$ cat src/rtl/fib_pkg.sv
// Shared constants, FSM state encoding and the saturation helper for the
// Fibonacci scheduler and its engine.
package fib_pkg;
    localparam int N_REQ_DEF = 4;
    localparam int FIB_W_DEF = 20;
    localparam int NUM_W_DEF = 8;

    typedef enum logic [1:0] {
        IDLE = 2'd0,
        RUN  = 2'd1,
        DONE = 2'd2
    } state_e;

    // All-ones value of a w-bit result, returned 64 bits wide for the caller to narrow.
    function automatic logic [63:0] fib_sat(input int w);
        return (w >= 64) ? '1 : ((64'd1 << w) - 64'd1);
    endfunction
endpackage

$ cat src/rtl/fib_sched_if.sv
// Request/response channel between client blocks and the Fibonacci scheduler.
interface fib_sched_if #(
    parameter int N_REQ = 4,
    parameter int NUM_W = 8,
    parameter int FIB_W = 20,
    parameter int ID_W  = (N_REQ > 1) ? $clog2(N_REQ) : 1
);
    logic [N_REQ-1:0]       req_valid;
    logic [N_REQ*NUM_W-1:0] req_num;
    logic [N_REQ-1:0]       req_ready;
    logic                   rsp_valid;
    logic                   rsp_ready;
    logic [ID_W-1:0]        rsp_id;
    logic [FIB_W-1:0]       rsp_value;
    logic                   rsp_ovf;
    logic                   busy;

    modport master (
        output req_valid, req_num, rsp_ready,
        input  req_ready, rsp_valid, rsp_id, rsp_value, rsp_ovf, busy
    );

    modport slave (
        input  req_valid, req_num, rsp_ready,
        output req_ready, rsp_valid, rsp_id, rsp_value, rsp_ovf, busy
    );
endinterface

$ cat src/rtl/fib_engine.sv
// Iterative Fibonacci engine: one a/b step per cycle with sticky overflow
// tracking; the result is saturated to all-ones once F(n) no longer fits.
module fib_engine
    import fib_pkg::*;
#(
    parameter int FIB_W = FIB_W_DEF,
    parameter int NUM_W = NUM_W_DEF
) (
    input  logic             clock,
    input  logic             reset,
    input  logic             i_start,
    input  logic [NUM_W-1:0] i_n,
    output logic             o_done,
    output logic [FIB_W-1:0] o_value,
    output logic             o_ovf
);
    localparam logic [FIB_W-1:0] SAT = FIB_W'(fib_sat(FIB_W));

    logic [FIB_W-1:0] r_a, r_b;
    logic [NUM_W-1:0] r_k, r_n;
    logic             r_run, r_a_ovf, r_b_ovf;
    logic [FIB_W:0]   w_sum;
    logic             w_done;

    assign w_sum  = {1'b0, r_a} + {1'b0, r_b};
    assign w_done = r_run && (r_k == r_n - NUM_W'(1));

    always_ff @(posedge clock or posedge reset) begin
        if (reset) begin
            r_a     <= '0;
            r_b     <= '0;
            r_k     <= '0;
            r_n     <= '0;
            r_run   <= 1'b0;
            r_a_ovf <= 1'b0;
            r_b_ovf <= 1'b0;
        end else if (i_start) begin
            r_a     <= '0;
            r_b     <= FIB_W'(1);
            r_k     <= '0;
            r_n     <= i_n;
            r_run   <= (i_n != '0);
            r_a_ovf <= 1'b0;
            r_b_ovf <= 1'b0;
        end else if (r_run) begin
            // b carries the lookahead term, so its overflow reaches a one step later
            r_a     <= r_b;
            r_b     <= w_sum[FIB_W-1:0];
            r_k     <= r_k + NUM_W'(1);
            r_b_ovf <= r_b_ovf | r_a_ovf | w_sum[FIB_W];
            r_a_ovf <= r_b_ovf;
            if (w_done) r_run <= 1'b0;
        end
    end

    assign o_done  = w_done;
    assign o_value = r_a_ovf ? SAT : r_a;
    assign o_ovf   = r_a_ovf;
endmodule

$ cat src/rtl/fib_sched.sv
// Round-robin scheduler sharing one Fibonacci engine among N_REQ requesters;
// results return tagged with the requester ID on a valid/ready channel.
module fib_sched
    import fib_pkg::*;
#(
    parameter int N_REQ = N_REQ_DEF,
    parameter int FIB_W = FIB_W_DEF,
    parameter int NUM_W = NUM_W_DEF
) (
    input  logic clock,
    input  logic reset,
    fib_sched_if.slave bus
);
    localparam int ID_W = (N_REQ > 1) ? $clog2(N_REQ) : 1;

    state_e           r_state, w_next;
    logic [ID_W-1:0]  r_rr_ptr, r_id, w_gnt_id, w_ptr_nxt;
    logic             w_gnt_vld, w_hs, w_eng_done, w_eng_ovf;
    logic [NUM_W-1:0] w_n;
    logic [FIB_W-1:0] w_eng_val;

    // Scan from the highest offset down so the closest valid requester to rr_ptr wins.
    always_comb begin
        int idx;
        idx       = 0;
        w_gnt_id  = '0;
        w_gnt_vld = 1'b0;
        for (int off = N_REQ - 1; off >= 0; off--) begin
            idx = int'(r_rr_ptr) + off;
            if (idx >= N_REQ) idx = idx - N_REQ;
            if (bus.req_valid[idx]) begin
                w_gnt_vld = 1'b1;
                w_gnt_id  = ID_W'(idx);
            end
        end
    end

    assign w_hs      = (r_state == IDLE) && w_gnt_vld;
    assign w_n       = bus.req_num[int'(w_gnt_id)*NUM_W +: NUM_W];
    assign w_ptr_nxt = (r_id == ID_W'(N_REQ - 1)) ? '0 : r_id + ID_W'(1);

    always_ff @(posedge clock or posedge reset) begin
        if (reset) begin
            r_state  <= IDLE;
            r_rr_ptr <= '0;
            r_id     <= '0;
        end else begin
            r_state <= w_next;
            if (w_hs) r_id <= w_gnt_id;
            if (r_state == DONE && bus.rsp_ready) r_rr_ptr <= w_ptr_nxt;
        end
    end

    always_comb begin
        w_next = r_state;
        case (r_state)
            IDLE:    if (w_hs) w_next = (w_n == '0) ? DONE : RUN;
            RUN:     if (w_eng_done) w_next = DONE;
            DONE:    if (bus.rsp_ready) w_next = IDLE;
            default: w_next = IDLE;
        endcase
    end

    fib_engine #(.FIB_W(FIB_W), .NUM_W(NUM_W)) u_engine (
        .clock   (clock),
        .reset   (reset),
        .i_start (w_hs),
        .i_n     (w_n),
        .o_done  (w_eng_done),
        .o_value (w_eng_val),
        .o_ovf   (w_eng_ovf)
    );

    assign bus.req_ready = w_hs ? (N_REQ'(1) << w_gnt_id) : '0;
    assign bus.rsp_valid = (r_state == DONE);
    assign bus.rsp_id    = (r_state == DONE) ? r_id : '0;
    assign bus.rsp_value = (r_state == DONE) ? w_eng_val : '0;
    assign bus.rsp_ovf   = (r_state == DONE) ? w_eng_ovf : 1'b0;
    assign bus.busy      = (r_state != IDLE);
endmodule

$ cat src/flat_wrapper.sv
// flat-port wrapper written by rule: the top's interface ports become plain ports
module fib_sched_flat import fib_pkg::*;
#(
    parameter int N_REQ = N_REQ_DEF,
    parameter int FIB_W = FIB_W_DEF,
    parameter int NUM_W = NUM_W_DEF
)
  (clock, reset, bus_req_valid, bus_req_num, bus_rsp_ready, bus_req_ready, bus_rsp_valid, bus_rsp_id, bus_rsp_value, bus_rsp_ovf, bus_busy);
  fib_sched_if #(.N_REQ(N_REQ), .NUM_W(NUM_W), .FIB_W(FIB_W)) bus_i ();
  input  logic clock;
  input  logic reset;
  input wire logic [$bits(bus_i.req_valid)-1:0] bus_req_valid;
  input wire logic [$bits(bus_i.req_num)-1:0] bus_req_num;
  input wire logic [$bits(bus_i.rsp_ready)-1:0] bus_rsp_ready;
  output wire logic [$bits(bus_i.req_ready)-1:0] bus_req_ready;
  output wire logic [$bits(bus_i.rsp_valid)-1:0] bus_rsp_valid;
  output wire logic [$bits(bus_i.rsp_id)-1:0] bus_rsp_id;
  output wire logic [$bits(bus_i.rsp_value)-1:0] bus_rsp_value;
  output wire logic [$bits(bus_i.rsp_ovf)-1:0] bus_rsp_ovf;
  output wire logic [$bits(bus_i.busy)-1:0] bus_busy;
  assign bus_i.req_valid = bus_req_valid;
  assign bus_i.req_num = bus_req_num;
  assign bus_i.rsp_ready = bus_rsp_ready;
  assign bus_req_ready = bus_i.req_ready;
  assign bus_rsp_valid = bus_i.rsp_valid;
  assign bus_rsp_id = bus_i.rsp_id;
  assign bus_rsp_value = bus_i.rsp_value;
  assign bus_rsp_ovf = bus_i.rsp_ovf;
  assign bus_busy = bus_i.busy;
  fib_sched #(.N_REQ(N_REQ), .FIB_W(FIB_W), .NUM_W(NUM_W)) u_core (.clock(clock), .reset(reset), .bus(bus_i));
endmodule
$ cat config.mk
export PLATFORM = ihp-sg13g2
export DESIGN_NAME = fib_sched_flat
export DESIGN_NICKNAME = d
export VERILOG_FILES = /design/src/rtl/fib_pkg.sv /design/src/rtl/fib_sched_if.sv /design/src/rtl/fib_engine.sv /design/src/rtl/fib_sched.sv /design/src/flat_wrapper.sv
export SDC_FILE = /design/constraint.sdc
export NUM_CORES = 1
export LEC_CHECK = 0
export BUFFER_PORTS_ARGS = -buffer_cell sg13g2_buf_2
export CAP_MARGIN = 20
export CELL_PAD_IN_SITES_DETAIL_PLACEMENT = 0
export CELL_PAD_IN_SITES_GLOBAL_PLACEMENT = 1
export CORE_ASPECT_RATIO = 1.25
export CORE_MARGIN = 24
export CORE_UTILIZATION = 38
export CTS_BUF_LIST = sg13g2_buf_16
export DETAILED_ROUTE_END_ITERATION = 7
export PLACE_DENSITY = 0.7
export SLEW_MARGIN = 15
export SYNTH_ARGS = -nofsm -noshare
export SYNTH_HDL_FRONTEND = slang
export SYNTH_SLANG_ARGS = --single-unit
$ cat constraint.sdc
create_clock -name clock -period 5.1 [get_ports clock]
set_input_delay 1.53 -clock clock [delete_from_list [all_inputs] [get_ports clock]]
set_output_delay 1.53 -clock clock [all_outputs]
set_load 0.03 [all_outputs]
# Word level (Yosys, flattened, before mapping)
# Cells that the tools add are included.
[word_totals]
reg_bits = 65
latchBits = 0
ramBits = 0
mem_bits_ro = 0
in_bits = 39
output_inout_bits = 29
elab_cells = 97
mem_count = 0
[op_classes]
n_addsub = 11
n_mul = 0
div_mod_pow = 0
order_cmp = 8
n_eq_ne = 7
shift = 2
mux = 48
bitwise = 2
n_reduce_logical = 9
[ops]
columns = ["op", "count"]
rows = [
  ["< comparator 32 x 4 -> 1 bit, second input constant", 4],
  ["2-to-1 mux 32 bit", 4],
  ["2-to-1 mux 20 bit", 6],
  ["greater-or-equal comparator 32 x 4 -> 1 bit, second input constant", 3],
  ["subtractor 32 x 4 -> 32 bit, second input constant", 3],
  ["variable part select 32 x 6 -> 8 bit", 1],
  ["adder 20 x 20 -> 21 bit", 1],
  ["2-to-1 mux 1 bit", 20],
  ["2-to-1 mux 2 bit", 10],
  ["2-to-1 mux 8 bit", 2],
  ["adder 8 x 1 -> 8 bit, second input constant", 1],
  ["binary-select mux 1 bit (select 2 bit)", 4],
  ["== test 8 bit", 1],
  ["zero test 8 bit", 1],
  ["nonzero test 8 bit", 1],
  ["subtractor 8 x 1 -> 8 bit, second input constant", 1],
  ["adder 2 x 2 -> 3 bit, second input constant", 2],
  ["one-hot mux 2 bit (3 select lines)", 1],
  ["== test 2 bit, second input constant", 2],
  ["2-to-1 mux 4 bit", 1],
  ["!= test 2 bit, second input constant", 2],
  ["nonzero test 2 bit", 2],
  ["<< shifter 1 x 2 -> 4 bit, first input constant", 1],
  ["subtractor 2 x 3 -> 4 bit, second input constant", 1],
  ["other kinds (9)", 12],
]

# Logic depth before layout (Yosys ltp)
# Gate-level depths: netlist of the first run.
[logic_depth]
depth_word = 15
mapped_depth = 12
ltp_nobuf = 11

# Cells and area by module
# Synthesis of the first run repeated with hierarchy kept, for this count alone.
[hier_totals]
hier_cells = 547
hier_area_um2 = 8063.0
[modules_own_cells]
columns = ["module", "n_inst", "cells_per_inst", "area_per_inst_um2", "seq_area_each_um2"]
rows = [
  ["fib_engine", 1, 460, 6774.8, 2890.3],
  ["fib_sched", 1, 87, 1288.2, 293.9],
]

# Worst setup path before layout of the first run
# OpenSTA, ideal clock, no wires.
[synth_timing]
path_kind = "input to output"
from = "in bus_req_valid[0]"
to = "out bus_req_ready[1]"
arrival_time_ns = 2.564
t_required_ns = 3.570
slack_ns = 1.006
path_stages = 8
path_buffers = 2
path_cell_list = "a21oi_1 -> o21ai_1 -> nand2_1 -> o21ai_1 -> buf_1 -> buf_1 -> inv_1 -> nor3_1"
[synth_via]
elab_chain_len = 9
elab_cells_between_ends = 23
classes_between = "shift: 1; mux: 21; reduce/logical: 1"
[synth_rtl]
columns = ["item", "line_no", "source"]
rows = [
  ["start: declaration", "flat_wrapper.sv:12", "input wire logic [$bits(bus_i.req_valid)-1:0] bus_req_valid;"],
  ["binary-select mux 1 bit (select 2 bit)", "fib_sched.sv:31", "if (bus.req_valid[idx]) begin"],
  ["2-to-1 mux 1 bit (implied by the code) (2 in series)", "fib_sched.sv:31", ""],
  ["2-to-1 mux 2 bit or 2-to-1 mux 1 bit (tied branches) (4 in series)", "fib_sched.sv:31", ""],
  ["<< shifter 1 x 2 -> 4 bit or logical AND 1 bit (tied branches)", "fib_sched.sv:74, fib_sched.sv:38", ""],
  ["2-to-1 mux 4 bit (*)", "fib_sched.sv:74", "assign bus.req_ready = w_hs ? (N_REQ'(1) << w_gnt_id) : '0;"],
  ["end: declaration", "flat_wrapper.sv:15", "output wire logic [$bits(bus_i.req_ready)-1:0] bus_req_ready;"],
]
# Every way passes the cells marked *; elsewhere a longest branch is shown, timed or not. The select of a mux whose other input is x is not followed.

# Worst setup path after layout of the first run
[layout_timing]
from = "in bus_req_valid[3]"
to = "out bus_req_ready[2]"
# Same word-level chain as after synthesis.

==> results_dict.tcl, run 1 <==
set metrics [dict create \
    status "complete, but fails checks" \
    violations "max-fanout violations" \
    cts_tree "built" \
    synth.distinct_cells 35 \
    clockBufferDepth 2 \
    rows 41 \
    synthToLayoutAreaGrowth_pct 16.44 \
    hpwl_um 11940 \
    cts-hold-fix-buffers 0 \
    peakVddDrop_uv 2103 \
    yosysWarningCount 1 \
    setup_viol 0 \
    vias 3744 \
    io_pins 68 \
    arrival_ns 2.61 \
    clk_pin_slew_worst_paths_ns 0.02 \
    grt_pass1_wl_um 23950 \
    r2r_slack_ns 3.12 \
    fmax_ghz 0.2416 \
    maxSlewViolCount 0 \
    antenna_left 0 \
    regArea_um2 3184 \
    ys_seq_area_frac 0.4031 \
    rsz0062_at_grt "false" \
    drive_gt1_frac 0.1458 \
    fin_tns_setup_ns 0 \
    antennaDiodeCount 0 \
    ys_ff_latch 65 \
    required_ns 3.57 \
    multiInputGateArea_um2 4082 \
    portBuffers 67 \
    cap_violations 0 \
    synth_area_um2 7900 \
    drc 0 \
    wirelength_um 15000 \
    grt-ovfl-total 0 \
    tap-cell-count 0 \
    antenna_found_initial 0 \
    viasPerCell 6.000 \
    cp-end-kind "primary output" \
    period_minus_slack_ns 4.140 \
    n_fill_cell 1210 \
    synthCells 524 \
    post-cts-setup-buffer-count 0 \
    slew_headroom 0.8523 \
    hold_slack_ns 0.2884 \
    final.period_utilization 0.8117 \
    tritoncts_num_sinks 65 \
    dieArea_um2 37020 \
    fin_skew_ns 0.01246 \
    drv_fanout 1 \
    cts_htree_levels 4 \
    drt-initial-drc-count 155 \
    tightestPinTransition_ns 0.3704 \
    grt_pass1_vias 3835 \
    cts_resized 0 \
    die_width_um 177.0 \
    chipHeight_um 209.2 \
    cts-root-buf "buf_16" \
    critPathLaunchType "input pin" \
    track_usage 0.05636 \
    p_leak_nw 719.6 \
    cts-buffers-inserted 17 \
    start_util 0.3963 \
    place.gp.congestion 0.5664 \
    dr.pass1.iters 6 \
    nets 650 \
    min_path_type "flop to flop" \
    avgSynthCellArea_um2 15.08 \
    syn_nets 563 \
    hold_viol 0 \
    critical_path_class "input pin to primary output" \
    worstPathMaxFanout 8 \
    avgRoutedWirePerCell_um 24.04 \
    insertion_delay_ns 0.22 \
    grt_start_max_net_pins 17 \
    coreArea_um2 19940 \
    power.density_nw_per_um2 268.5 \
]
==> sequential cells by signal, summed over array words and instances (netlist names) <==
signal	cells
u_core.u_engine.r_k	8
u_core.r_id	2
u_core.u_engine.r_n	8
u_core.r_state	2
u_core.u_engine.r_b	20
u_core.u_engine.r_a	20
u_core.u_engine.r_run	1
u_core.u_engine.o_ovf	1
u_core.r_rr_ptr	2
u_core.u_engine.r_b_ovf	1
==> Yosys cell counts, drive strengths merged <==
cell type | instances | area, um^2
dfrbpq | 65 | 3184
nand2 | 36 | 261.3
nor2b | 3 | 27.22
and4 | 1 | 14.52
xor2 | 19 | 275.8
nor2 | 81 | 587.9
or3 | 6 | 78.02
a22oi | 11 | 119.3
and3 | 1 | 12.70
nand2b | 4 | 36.29
nand4 | 6 | 65.32
or2 | 8 | 76.20
a21o | 4 | 50.80
nor3 | 16 | 145.2
nand3b | 8 | 101.6
nand3 | 16 | 145.2
mux4 | 8 | 304.8
xnor2 | 22 | 319.3
and2 | 27 | 246.8
a221oi | 5 | 72.58
nor4 | 5 | 65.32
mux2 | 16 | 290.3
or4 | 4 | 58.06
inv | 36 | 196.0
buf | 37 | 437.3
o21ai | 24 | 217.7
a21oi | 55 | 509.8
==> final cells by class <==
type,instances,area share
clock inverter,15,0.008876
timing repair buffer,105,0.09606
clock buffer,17,0.08383
inverter,36,0.02130
sequential,65,0.3462
multi-input combinational,386,0.4438
==> stage by stage <==
| step | area [um^2] | total power, mW | setup slack, ns | utilization | cells |
|---|---|---|---|---|---|
| final | 9199 | 2.470 | 0.9604 | 0.4614 | 624 |
| after CTS | 9199 | 2.489 | 0.9647 | 0.4614 | 624 |
| after global routing | 9199 | 2.610 | 0.8671 | 0.4614 | 624 |
| after global placement | 8346 | 1.784 | 1.009 | 0.4186 | 592 |
| after floorplan | 7900 | 1.673 | 1.006 | - | 524 |
| after detailed placement | 8346 | 1.799 | 0.9635 | 0.4186 | 592 |
==> worst max-delay path, cell delays in order <==
cell and delay, ns:
buf_2 0.07, inv_1 0.04, a22oi_1 0.08, a21o_1 0.13, o21ai_1 0.15, buf_1 0.28
nand2_1 0.12, nor2_1 0.08, buf_2 0.13
==> cell families (layout without fill, tap and decap cells) <==
family | count (synthesis) | after routing | share of synthesized area
flip-flops | 65 | 65 | 0.4031
XOR/XNOR | 41 | 41 | 0.07534
buffers and inverters | 73 | 173 | 0.08016
AO/OA/AOI/OAI | 99 | 99 | 0.1228
AND/OR/NAND/NOR | 222 | 222 | 0.2432
multiplexers | 24 | 24 | 0.07534
==> power breakdown <==
part,switching [mW],internal (mW),total (mW)
registers,0.132,0.944,1.08
logic,0.387,0.323,0.711
clock network,0.193,0.489,0.682
total,0.712,1.76,2.47
==> per-layer routing <==
metal,wire length [um],global-route usage,up-vias
Metal1,-,-,2023
Metal2,8165,0.1413,1645
Metal3,6559,0.08884,70
Metal4,266,0.0003569,6
Metal5,12,0,-
==> final timing paths <==
| path | startpoint | endpoint | cells after the start |
|---|---|---|---|
| worst max register to register | u_core.u_engine.r_b[9]$_DFFE_PP0P_ | u_core.u_engine.r_b[19]$_DFFE_PP0P_ | 11 |
| max in group asynchronous | reset | u_core.u_engine.r_a[10]$_DFFE_PP0P_ | 5 |
| worst min-delay path | u_core.r_rr_ptr[0]$_DFFE_PP0P_ | u_core.r_rr_ptr[0]$_DFFE_PP0P_ | 2 |
| worst min register to register | u_core.r_rr_ptr[0]$_DFFE_PP0P_ | u_core.r_rr_ptr[0]$_DFFE_PP0P_ | 2 |
| min in group asynchronous | reset | u_core.r_state[0]$_DFFE_PP0P_ | 2 |
| worst max-delay path | bus_req_valid[3] | bus_req_ready[2] | 9 |
==> cells in the final DEF (no fill, tap or decap), types with 5 or more instances in the layout <==
cell / count
inv_1: 51
and2_1: 26
xor2_1: 19
nor3_1: 16
or2_1: 6
a22oi_1: 11
dfrbpq_1: 65
buf_16: 17
nand4_1: 6
or3_1: 5
nor2_1: 81
mux4_1: 8
o21ai_1: 24
mux2_1: 16
buf_2: 67
a221oi_1: 5
nand2_1: 36
nand3b_1: 8
buf_1: 38
xnor2_1: 22
a21oi_1: 53
nand3_1: 16
Note: power is estimated with default switching activity, not from simulation.
==> inputs of run 2 (changes only) <==
--- a/config.mk
+++ b/config.mk
@@ -14,7 +14,7 @@
 export CORE_UTILIZATION = 38
 export CTS_BUF_LIST = sg13g2_buf_16
 export DETAILED_ROUTE_END_ITERATION = 7
-export PLACE_DENSITY = 0.7
+export PLACE_DENSITY = 0.72
 export SLEW_MARGIN = 15
 export SYNTH_ARGS = -nofsm -noshare
 export SYNTH_HDL_FRONTEND = slang
==> constraint.sdc (replaced) <==
create_clock -name clock -period 3.65 [get_ports clock]
set_input_delay 1.095 -clock clock [delete_from_list [all_inputs] [get_ports clock]]
set_output_delay 1.095 -clock clock [all_outputs]
set_load 0.03 [all_outputs]
==> run 2 against run 1 <==
  * The run still ends with max-fanout violations unresolved
  * Clock power grew 40%
  * Hold slack gained 0.0044 ns
  * Cell area is essentially flat
  * Non-clock buffer count shrank 1
  * Sequential share of layout area is essentially flat
  * Die area is the same
  * Clock-buffer cell count is the same
  * Via count grew 1.5%
  * Utilization is essentially flat
  * Critical path depth shrank 1
  * Critical endpoint unchanged
  * Highest routed layer unchanged
==> results_dict.tcl, run 2 (synthesis results as in run 1) <==
set metrics [dict create \
    status "complete, but fails checks" \
    violations "max-fanout violations" \
    clk_pin_slew_worst_paths_ns 0.02 \
    regArea_um2 3184 \
    clockBufferDepth 2 \
    cap_violations 0 \
    timing.rr.end "u_core.u_engine.r_b[16]$_DFFE_PP0P_" \
    slowest_delay_ns 0.19 \
    min_path_type "flop to flop" \
    drv_fanout 1 \
    avgRoutedWirePerCell_um 25.02 \
    dieArea_um2 37020 \
    rows 41 \
    track_usage 0.05856 \
    critical_path_class "input pin to primary output" \
    tap-cell-count 0 \
    peakVddDrop_uv 2650 \
    fin_tns_setup_ns 0 \
    mostFrequentLayoutCells "81 x nor2_1, 67 x buf_2, 65 x dfrbpq_1" \
    grt_pass1_wl_um 25160 \
    reg2regPathDepth 11 \
    layoutNonFillerInstCount 623 \
    r2r-start "u_core.u_engine.r_a[0]$_DFFE_PP0P_" \
    metal2Wirelength_um 8328 \
    dr.pass1.iters 4 \
    slew_headroom 0.8102 \
    fmax_ghz 0.3240 \
    grt_start_max_net_pins 17 \
    critical_path.most_common_cell "buf_2" \
    min_to "u_core.r_rr_ptr[0]$_DFFE_PP0P_" \
    chipHeight_um 209.2 \
    maxSlewViolCount 0 \
    multiInputGateArea_um2 4082 \
    p_leak_nw 717.9 \
    final.period_utilization 0.8457 \
    dr_wl_metal4_um 186 \
    place.gp.congestion 0.5909 \
    layout_commonest_cell "nor2_1" \
    io_pins 68 \
    hold_start "u_core.r_rr_ptr[0]$_DFFE_PP0P_" \
    crit_family "compound AO/OA/AOI/OAI gates" \
    drive_gt1_frac 0.1461 \
    path_cells "buf_2, inv_1, a22oi_1, a21o_1, o21ai_1, nand2_1, nor2_1, buf_2" \
    finalPower_mw 3.466 \
    power.density_nw_per_um2 377.0 \
    portBuffers 67 \
    hpwl_um 12230 \
    cts-root-buf "buf_16" \
    cts_resized 0 \
    crit_slowest_cell "o21ai_1" \
    vias 3799 \
    n_fill_cell 1226 \
    nets 649 \
    cts_htree_levels 4 \
    cts_tree "built" \
    hold_viol 0 \
    post-cts-setup-buffer-count 0 \
    antenna_found_initial 0 \
    period_minus_slack_ns 3.087 \
    synthToLayoutAreaGrowth_pct 16.35 \
    drt-initial-drc-count 159 \
    antennaDiodeCount 0 \
    rsz0062_at_grt "false" \
    tightestPinTransition_ns 0.4759 \
    hold_depth 2 \
    critPathLaunchType "input pin" \
    arrival_ns 1.99 \
    cts-hold-fix-buffers 0 \
    coreArea_um2 19940 \
    start_util 0.3963 \
    dr_wl_metal3_um 7067 \
    grt_pass1_vias 3899 \
    cp-end-kind "primary output" \
    setup_viol 0 \
    cts-buffers-inserted 17 \
    worstPathMaxFanout 7 \
    placed_cells 591 \
    required_ns 2.55 \
    viasPerCell 6.098 \
    grt-ovfl-total 0 \
    antenna_left 0 \
    wirelength_um 15590 \
    fin_skew_ns 0.01585 \
    die_width_um 177.0 \
    path_buf_inv 3 \
    drc 0 \
    r2r_slack_ns 1.66 \
    top_regs "u_core.u_engine.r_a: 20 flops, u_core.u_engine.r_b: 20 flops" \
    tritoncts_num_sinks 65 \
    insertion_delay_ns 0.22 \
]
run 2: cell count changes in the layout (fill, tap and decap cells not counted):
| cell | previous run | this run |
|---|---|---|
| buf_1 | 38 | 37 |
run 2: tightest hold or removal path: stages (launching register included):
cell,delay [ns]
dfrbpq_1,0.18
nand2_1,0.04
o21ai_1,0.04
run 2: report_power, final:
part / switching [mW] / internal, mW / total (mW)
clock network: 0.275 / 0.683 / 0.958
registers: 0.189 / 1.32 / 1.51
logic: 0.547 / 0.452 / 0.999
run 2: metal layers:
metal / global-route usage / share of wire / vias to the layer above
Metal1: - / - / 2013
Metal2: 0.1449 / 0.53 / 1734
Metal3: 0.09403 / 0.45 / 50
Metal4: 0.0001190 / 0.012 / 2
Metal5: 0 / 0.00032 / -
run 2: how the worst max path moves through the flow:
stage | startpoint | cells past startpoint | endpoint
3_3_place_gp | bus_req_valid[0] | 8 | bus_req_ready[1]
3_5_place_dp | bus_req_valid[3] | 8 | bus_req_ready[2]
2_1_floorplan | bus_req_valid[0] | 8 | bus_req_ready[1]
6_report | bus_req_valid[3] | 8 | bus_req_ready[2]
4_1_cts | bus_req_valid[3] | 8 | bus_req_ready[2]
5_1_grt | bus_req_valid[3] | 8 | bus_req_ready[0]
run 2: cell type report:
type                       count  area share
clock buffer                  17     0.08389
timing repair buffer         104     0.09534
sequential                    65      0.3464
inverter                      36     0.02132
multi-input combinational    386      0.4441
clock inverter                15    0.008883
run 2: stage by stage:
stage | instance area (um^2) | util | worst slack (ns) | hold WS (ns)
global placement | 8339 | 0.4183 | 0.6244 | 0.2818
detailed placement | 8339 | 0.4183 | 0.5818 | 0.2941
finish | 9192 | 0.4610 | 0.5631 | 0.2928
floorplan | 7900 | - | 0.4263 | 0.2625
CTS | 9192 | 0.4610 | 0.5785 | 0.3011
global route | 9192 | 0.4610 | 0.4866 | 0.3268
==> inputs of run 3 (changes only) <==
--- a/config.mk
+++ b/config.mk
@@ -5,6 +5,7 @@
 export SDC_FILE = /design/constraint.sdc
 export NUM_CORES = 1
 export LEC_CHECK = 0
+export ABC_AREA = 1
 export BUFFER_PORTS_ARGS = -buffer_cell sg13g2_buf_2
 export CAP_MARGIN = 20
 export CELL_PAD_IN_SITES_DETAIL_PLACEMENT = 0
@@ -14,7 +15,7 @@
 export CORE_UTILIZATION = 38
 export CTS_BUF_LIST = sg13g2_buf_16
 export DETAILED_ROUTE_END_ITERATION = 7
-export PLACE_DENSITY = 0.72
+export PLACE_DENSITY = 0.75
 export SLEW_MARGIN = 15
 export SYNTH_ARGS = -nofsm -noshare
 export SYNTH_HDL_FRONTEND = slang
==> constraint.sdc (replaced) <==
create_clock -name clock -period 2.55 [get_ports clock]
set_input_delay 0.765 -clock clock [delete_from_list [all_inputs] [get_ports clock]]
set_output_delay 0.765 -clock clock [all_outputs]
set_load 0.03 [all_outputs]
==> run 3 against run 2 <==
  * The run ends with max-fanout violations, negative setup slack unresolved
  * Utilization is 3.4 points higher
  * Routed wire length is 3.9% lower
  * Largest power group unchanged
  * Clock skew is 0.013 ns lower
  * Sequential power is 36% higher
  * Global-route usage is 0.073 points lower
  * Critical endpoint unchanged
  * First-iteration DRC count is 36% higher
  * Via count is 2.9% higher
  * Total power is 58% higher
  * Critical path depth is 5 higher
  * Largest cell class unchanged
  * Cell area is 2.0% higher
  * Combinational power is 110% higher
==> results_dict.tcl, run 3 <==
set metrics [dict create \
    placed_cell_area_um2 8306 \
    vias 3911 \
    grt_pass1_vias 3964 \
    ys.flop_type "dfrbpq_1" \
    period_minus_slack_ns 2.552 \
    synth_commonest_cells "133 x nand2_1, 67 x inv_1, 65 x dfrbpq_1, 51 x nor2_1, 51 x o21ai_1" \
    dr.pass1.iters 4 \
    yosysTopAreaCellShare 0.4264 \
    synthCells 572 \
    finalPower_mw 5.479 \
    die_width_um 173.4 \
    peakVddDrop_uv 9362 \
    hold_slack_ns 0.2954 \
    hold_viol 0 \
    antenna_found_initial 0 \
    antenna_left 0 \
    yosysWarningCount 1 \
    slowest_delay_ns 0.12 \
    crit_family "simple AND/OR/NAND/NOR gates" \
    cp-end-kind "primary output" \
    stdcell_area_um2 9371 \
    post-place-ws_ns -0.03936 \
    clk_pin_slew_worst_paths_ns 0.02 \
    place.gp.congestion 0.5422 \
    io_pins 68 \
    hpwl_um 11820 \
    rows 40 \
    min_path_type "flop to flop" \
    violations "max-fanout violations, negative setup slack" \
    critical_path_class "input pin to primary output" \
    maxSlewViolCount 0 \
    grt-ovfl-total 0 \
    critical_path.most_common_cell "o21ai_1" \
    wirelength_um 14980 \
    cts-buffers-inserted 17 \
    insertion_delay_ns 0.21 \
    slew_headroom 0.9058 \
    yosysTopAreaCell "dfrbpq_1" \
    top_regs "u_core.u_engine.r_a: 20 flops, u_core.u_engine.r_b: 20 flops" \
    rsz0062_at_grt "true" \
    ys_seq_area_frac 0.4264 \
    setup_viol 1 \
    ys_ff_latch 65 \
    fin_ws_ns -0.002052 \
    nets 731 \
    fmax_ghz 0.3918 \
    tritoncts_num_sinks 65 \
    p_leak_nw 654.0 \
    synth.distinct_cells 31 \
    power.density_nw_per_um2 584.7 \
    cts_tree "built" \
    grt_pass1_wl_um 24110 \
    start_util 0.3943 \
    avgRoutedWirePerCell_um 21.25 \
    synthToLayoutAreaGrowth_pct 25.49 \
    fin_skew_ns 0.003026 \
    yosysMostFrequentCell "nand2_1" \
    synth_area_leaders "dfrbpq_1 43%, nand2_1 13%, o21ai_1 6.2%" \
    p_sw_mw 1.780 \
    clkPwrFrac 0.248 \
    cts-hold-fix-buffers 0 \
    layout_commonest_cell "nand2_1" \
    tap-cell-count 0 \
    portBuffers 67 \
    path_cells "buf_16, nand2b_1, o21ai_1, nor2_1, nor2_1, o21ai_1, nand3_1, nand2_1, o21ai_1, buf_2, buf_8, nor3_2, buf_8" \
    track_usage 0.05783 \
    status "complete, but fails checks" \
    dieArea_um2 35500 \
    syn_nets 611 \
    path_buf_inv 4 \
    arrival_ns 1.79 \
    drive_gt1_frac 0.2014 \
    fin_tns_setup_ns -0.002052 \
    worstPathMaxFanout 4 \
    clockBufferDepth 2 \
    critPathLaunchType "input pin" \
    drv_fanout 1 \
    pwr-share-comb 0.376 \
    cts-root-buf "buf_16" \
    placed_cells 665 \
    synth_area_um2 7468 \
    crit_slowest_cell "nor3_2" \
    fin_util 0.4947 \
    cts_htree_levels 4 \
    chipHeight_um 204.7 \
    p_int_mw 3.698 \
    antennaDiodeCount 0 \
    final.period_utilization 1.001 \
    sequentialPowerShare 0.376 \
    cap_violations 0 \
    mostFrequentLayoutCells "130 x nand2_1, 80 x inv_1, 68 x buf_2" \
    tightestPinTransition_ns 0.2362 \
    required_ns 1.79 \
    coreArea_um2 18940 \
    grt_start_max_net_pins 17 \
    drc 0 \
    swShare 0.3249 \
    drt-initial-drc-count 217 \
    viasPerCell 5.548 \
    avgSynthCellArea_um2 13.06 \
    layoutNonFillerInstCount 705 \
]
[run 3: cell count changes after synthesis, moves of 9 or more]
cell / change
xor2_1: -11
nand3_1: +9
nor2_1: -30
mux2_1: -13
o21ai_1: +27
and2_1: -23
inv_1: +31
nand2_2: +23
nand2_1: +97
nand2b_1: +11
[run 3: power by group through the flow]
stage | Sequential (mW) | Combinational [mW] | Clock (mW)
4_1_cts | 2.06 | 1.96 | 1.38
3_5_place_dp | 2.07 | 1.93 | 0
2_1_floorplan | 2.01 | 1.43 | 0
5_1_grt | 2.10 | 2.32 | 1.42
6_report | 2.06 | 2.06 | 1.36
3_3_place_gp | 2.07 | 1.88 | 0
[run 3: layer usage]
metal | wire length [um] | share of wire | global-route usage
Metal2 | 8405 | 0.56 | 0.1524
Metal3 | 6298 | 0.42 | 0.08655
Metal5 | 0 | 0 | 0
Metal4 | 275 | 0.018 | 0
[run 3: cell families (layout without fill, tap and decap cells)]
kind of cell | after synthesis | count (layout) | synth area share
buffers and inverters | 89 | 222 | 0.07386
XOR/XNOR | 23 | 23 | 0.04470
flip-flops | 65 | 65 | 0.4264
AND/OR/NAND/NOR | 291 | 291 | 0.3236
AO/OA/AOI/OAI | 101 | 101 | 0.1241
multiplexers | 3 | 3 | 0.007289
[run 3: what timing repair did]
item	in CTS	in global routing
endpoints found under the setup margin	4	4
hold endpoints to repair	0	0
setup buffers	1	7
gates cloned	0	0
resized for setup	3	19
pin swaps	3	7
[run 3: worst reg2reg max path, stage delays in order, from the launching register on]
cell	delay [ns]
dfrbpq_1	0.27
xnor2_1	0.18
nor2b_2	0.15
nor2_1	0.04
o21ai_1	0.05
nand3_1	0.11
o21ai_1	0.13
buf_2	0.13
buf_8	0.09
buf_1	0.07
nor2_2	0.07
nand2_1	0.05
nand2_1	0.05
a221oi_1	0.11
nand2_1	0.10
nor3_2	0.08
nand4_1	0.16
nand2_1	0.09
nand2_1	0.06
[run 3: cell type report]
cell class | instances | area (um^2)
Sequential cell | 65 | 3184
Fill cell | 1149 | 9571
Timing Repair Buffer | 119 | 1147
Clock buffer | 17 | 771.1
Clock inverter | 15 | 81.65
Multi-Input combinational cell | 418 | 3787
Inverter | 71 | 401.0
[run 3: worst paths after layout]
kind	from	to	slack (ns)	depth (start not counted)
setup reg to reg	u_core.r_rr_ptr[0]$_DFFE_PP0P_	u_core.u_engine.r_run$_DFF_PP0_	0.45	18
hold reg to reg	u_core.u_engine.r_b[9]$_DFFE_PP0P_	u_core.u_engine.r_a[9]$_DFFE_PP0P_	0.30	2
setup / recovery	bus_req_valid[3]	bus_req_ready[2]	-0.002	13
min in group asynchronous	reset	u_core.u_engine.r_a[1]$_DFFE_PP0P_	0.90	2
hold / removal	u_core.u_engine.r_b[9]$_DFFE_PP0P_	u_core.u_engine.r_a[9]$_DFFE_PP0P_	0.30	2
max in group asynchronous	reset	u_core.u_engine.r_a[15]$_DFFE_PP0P_	1.12	4
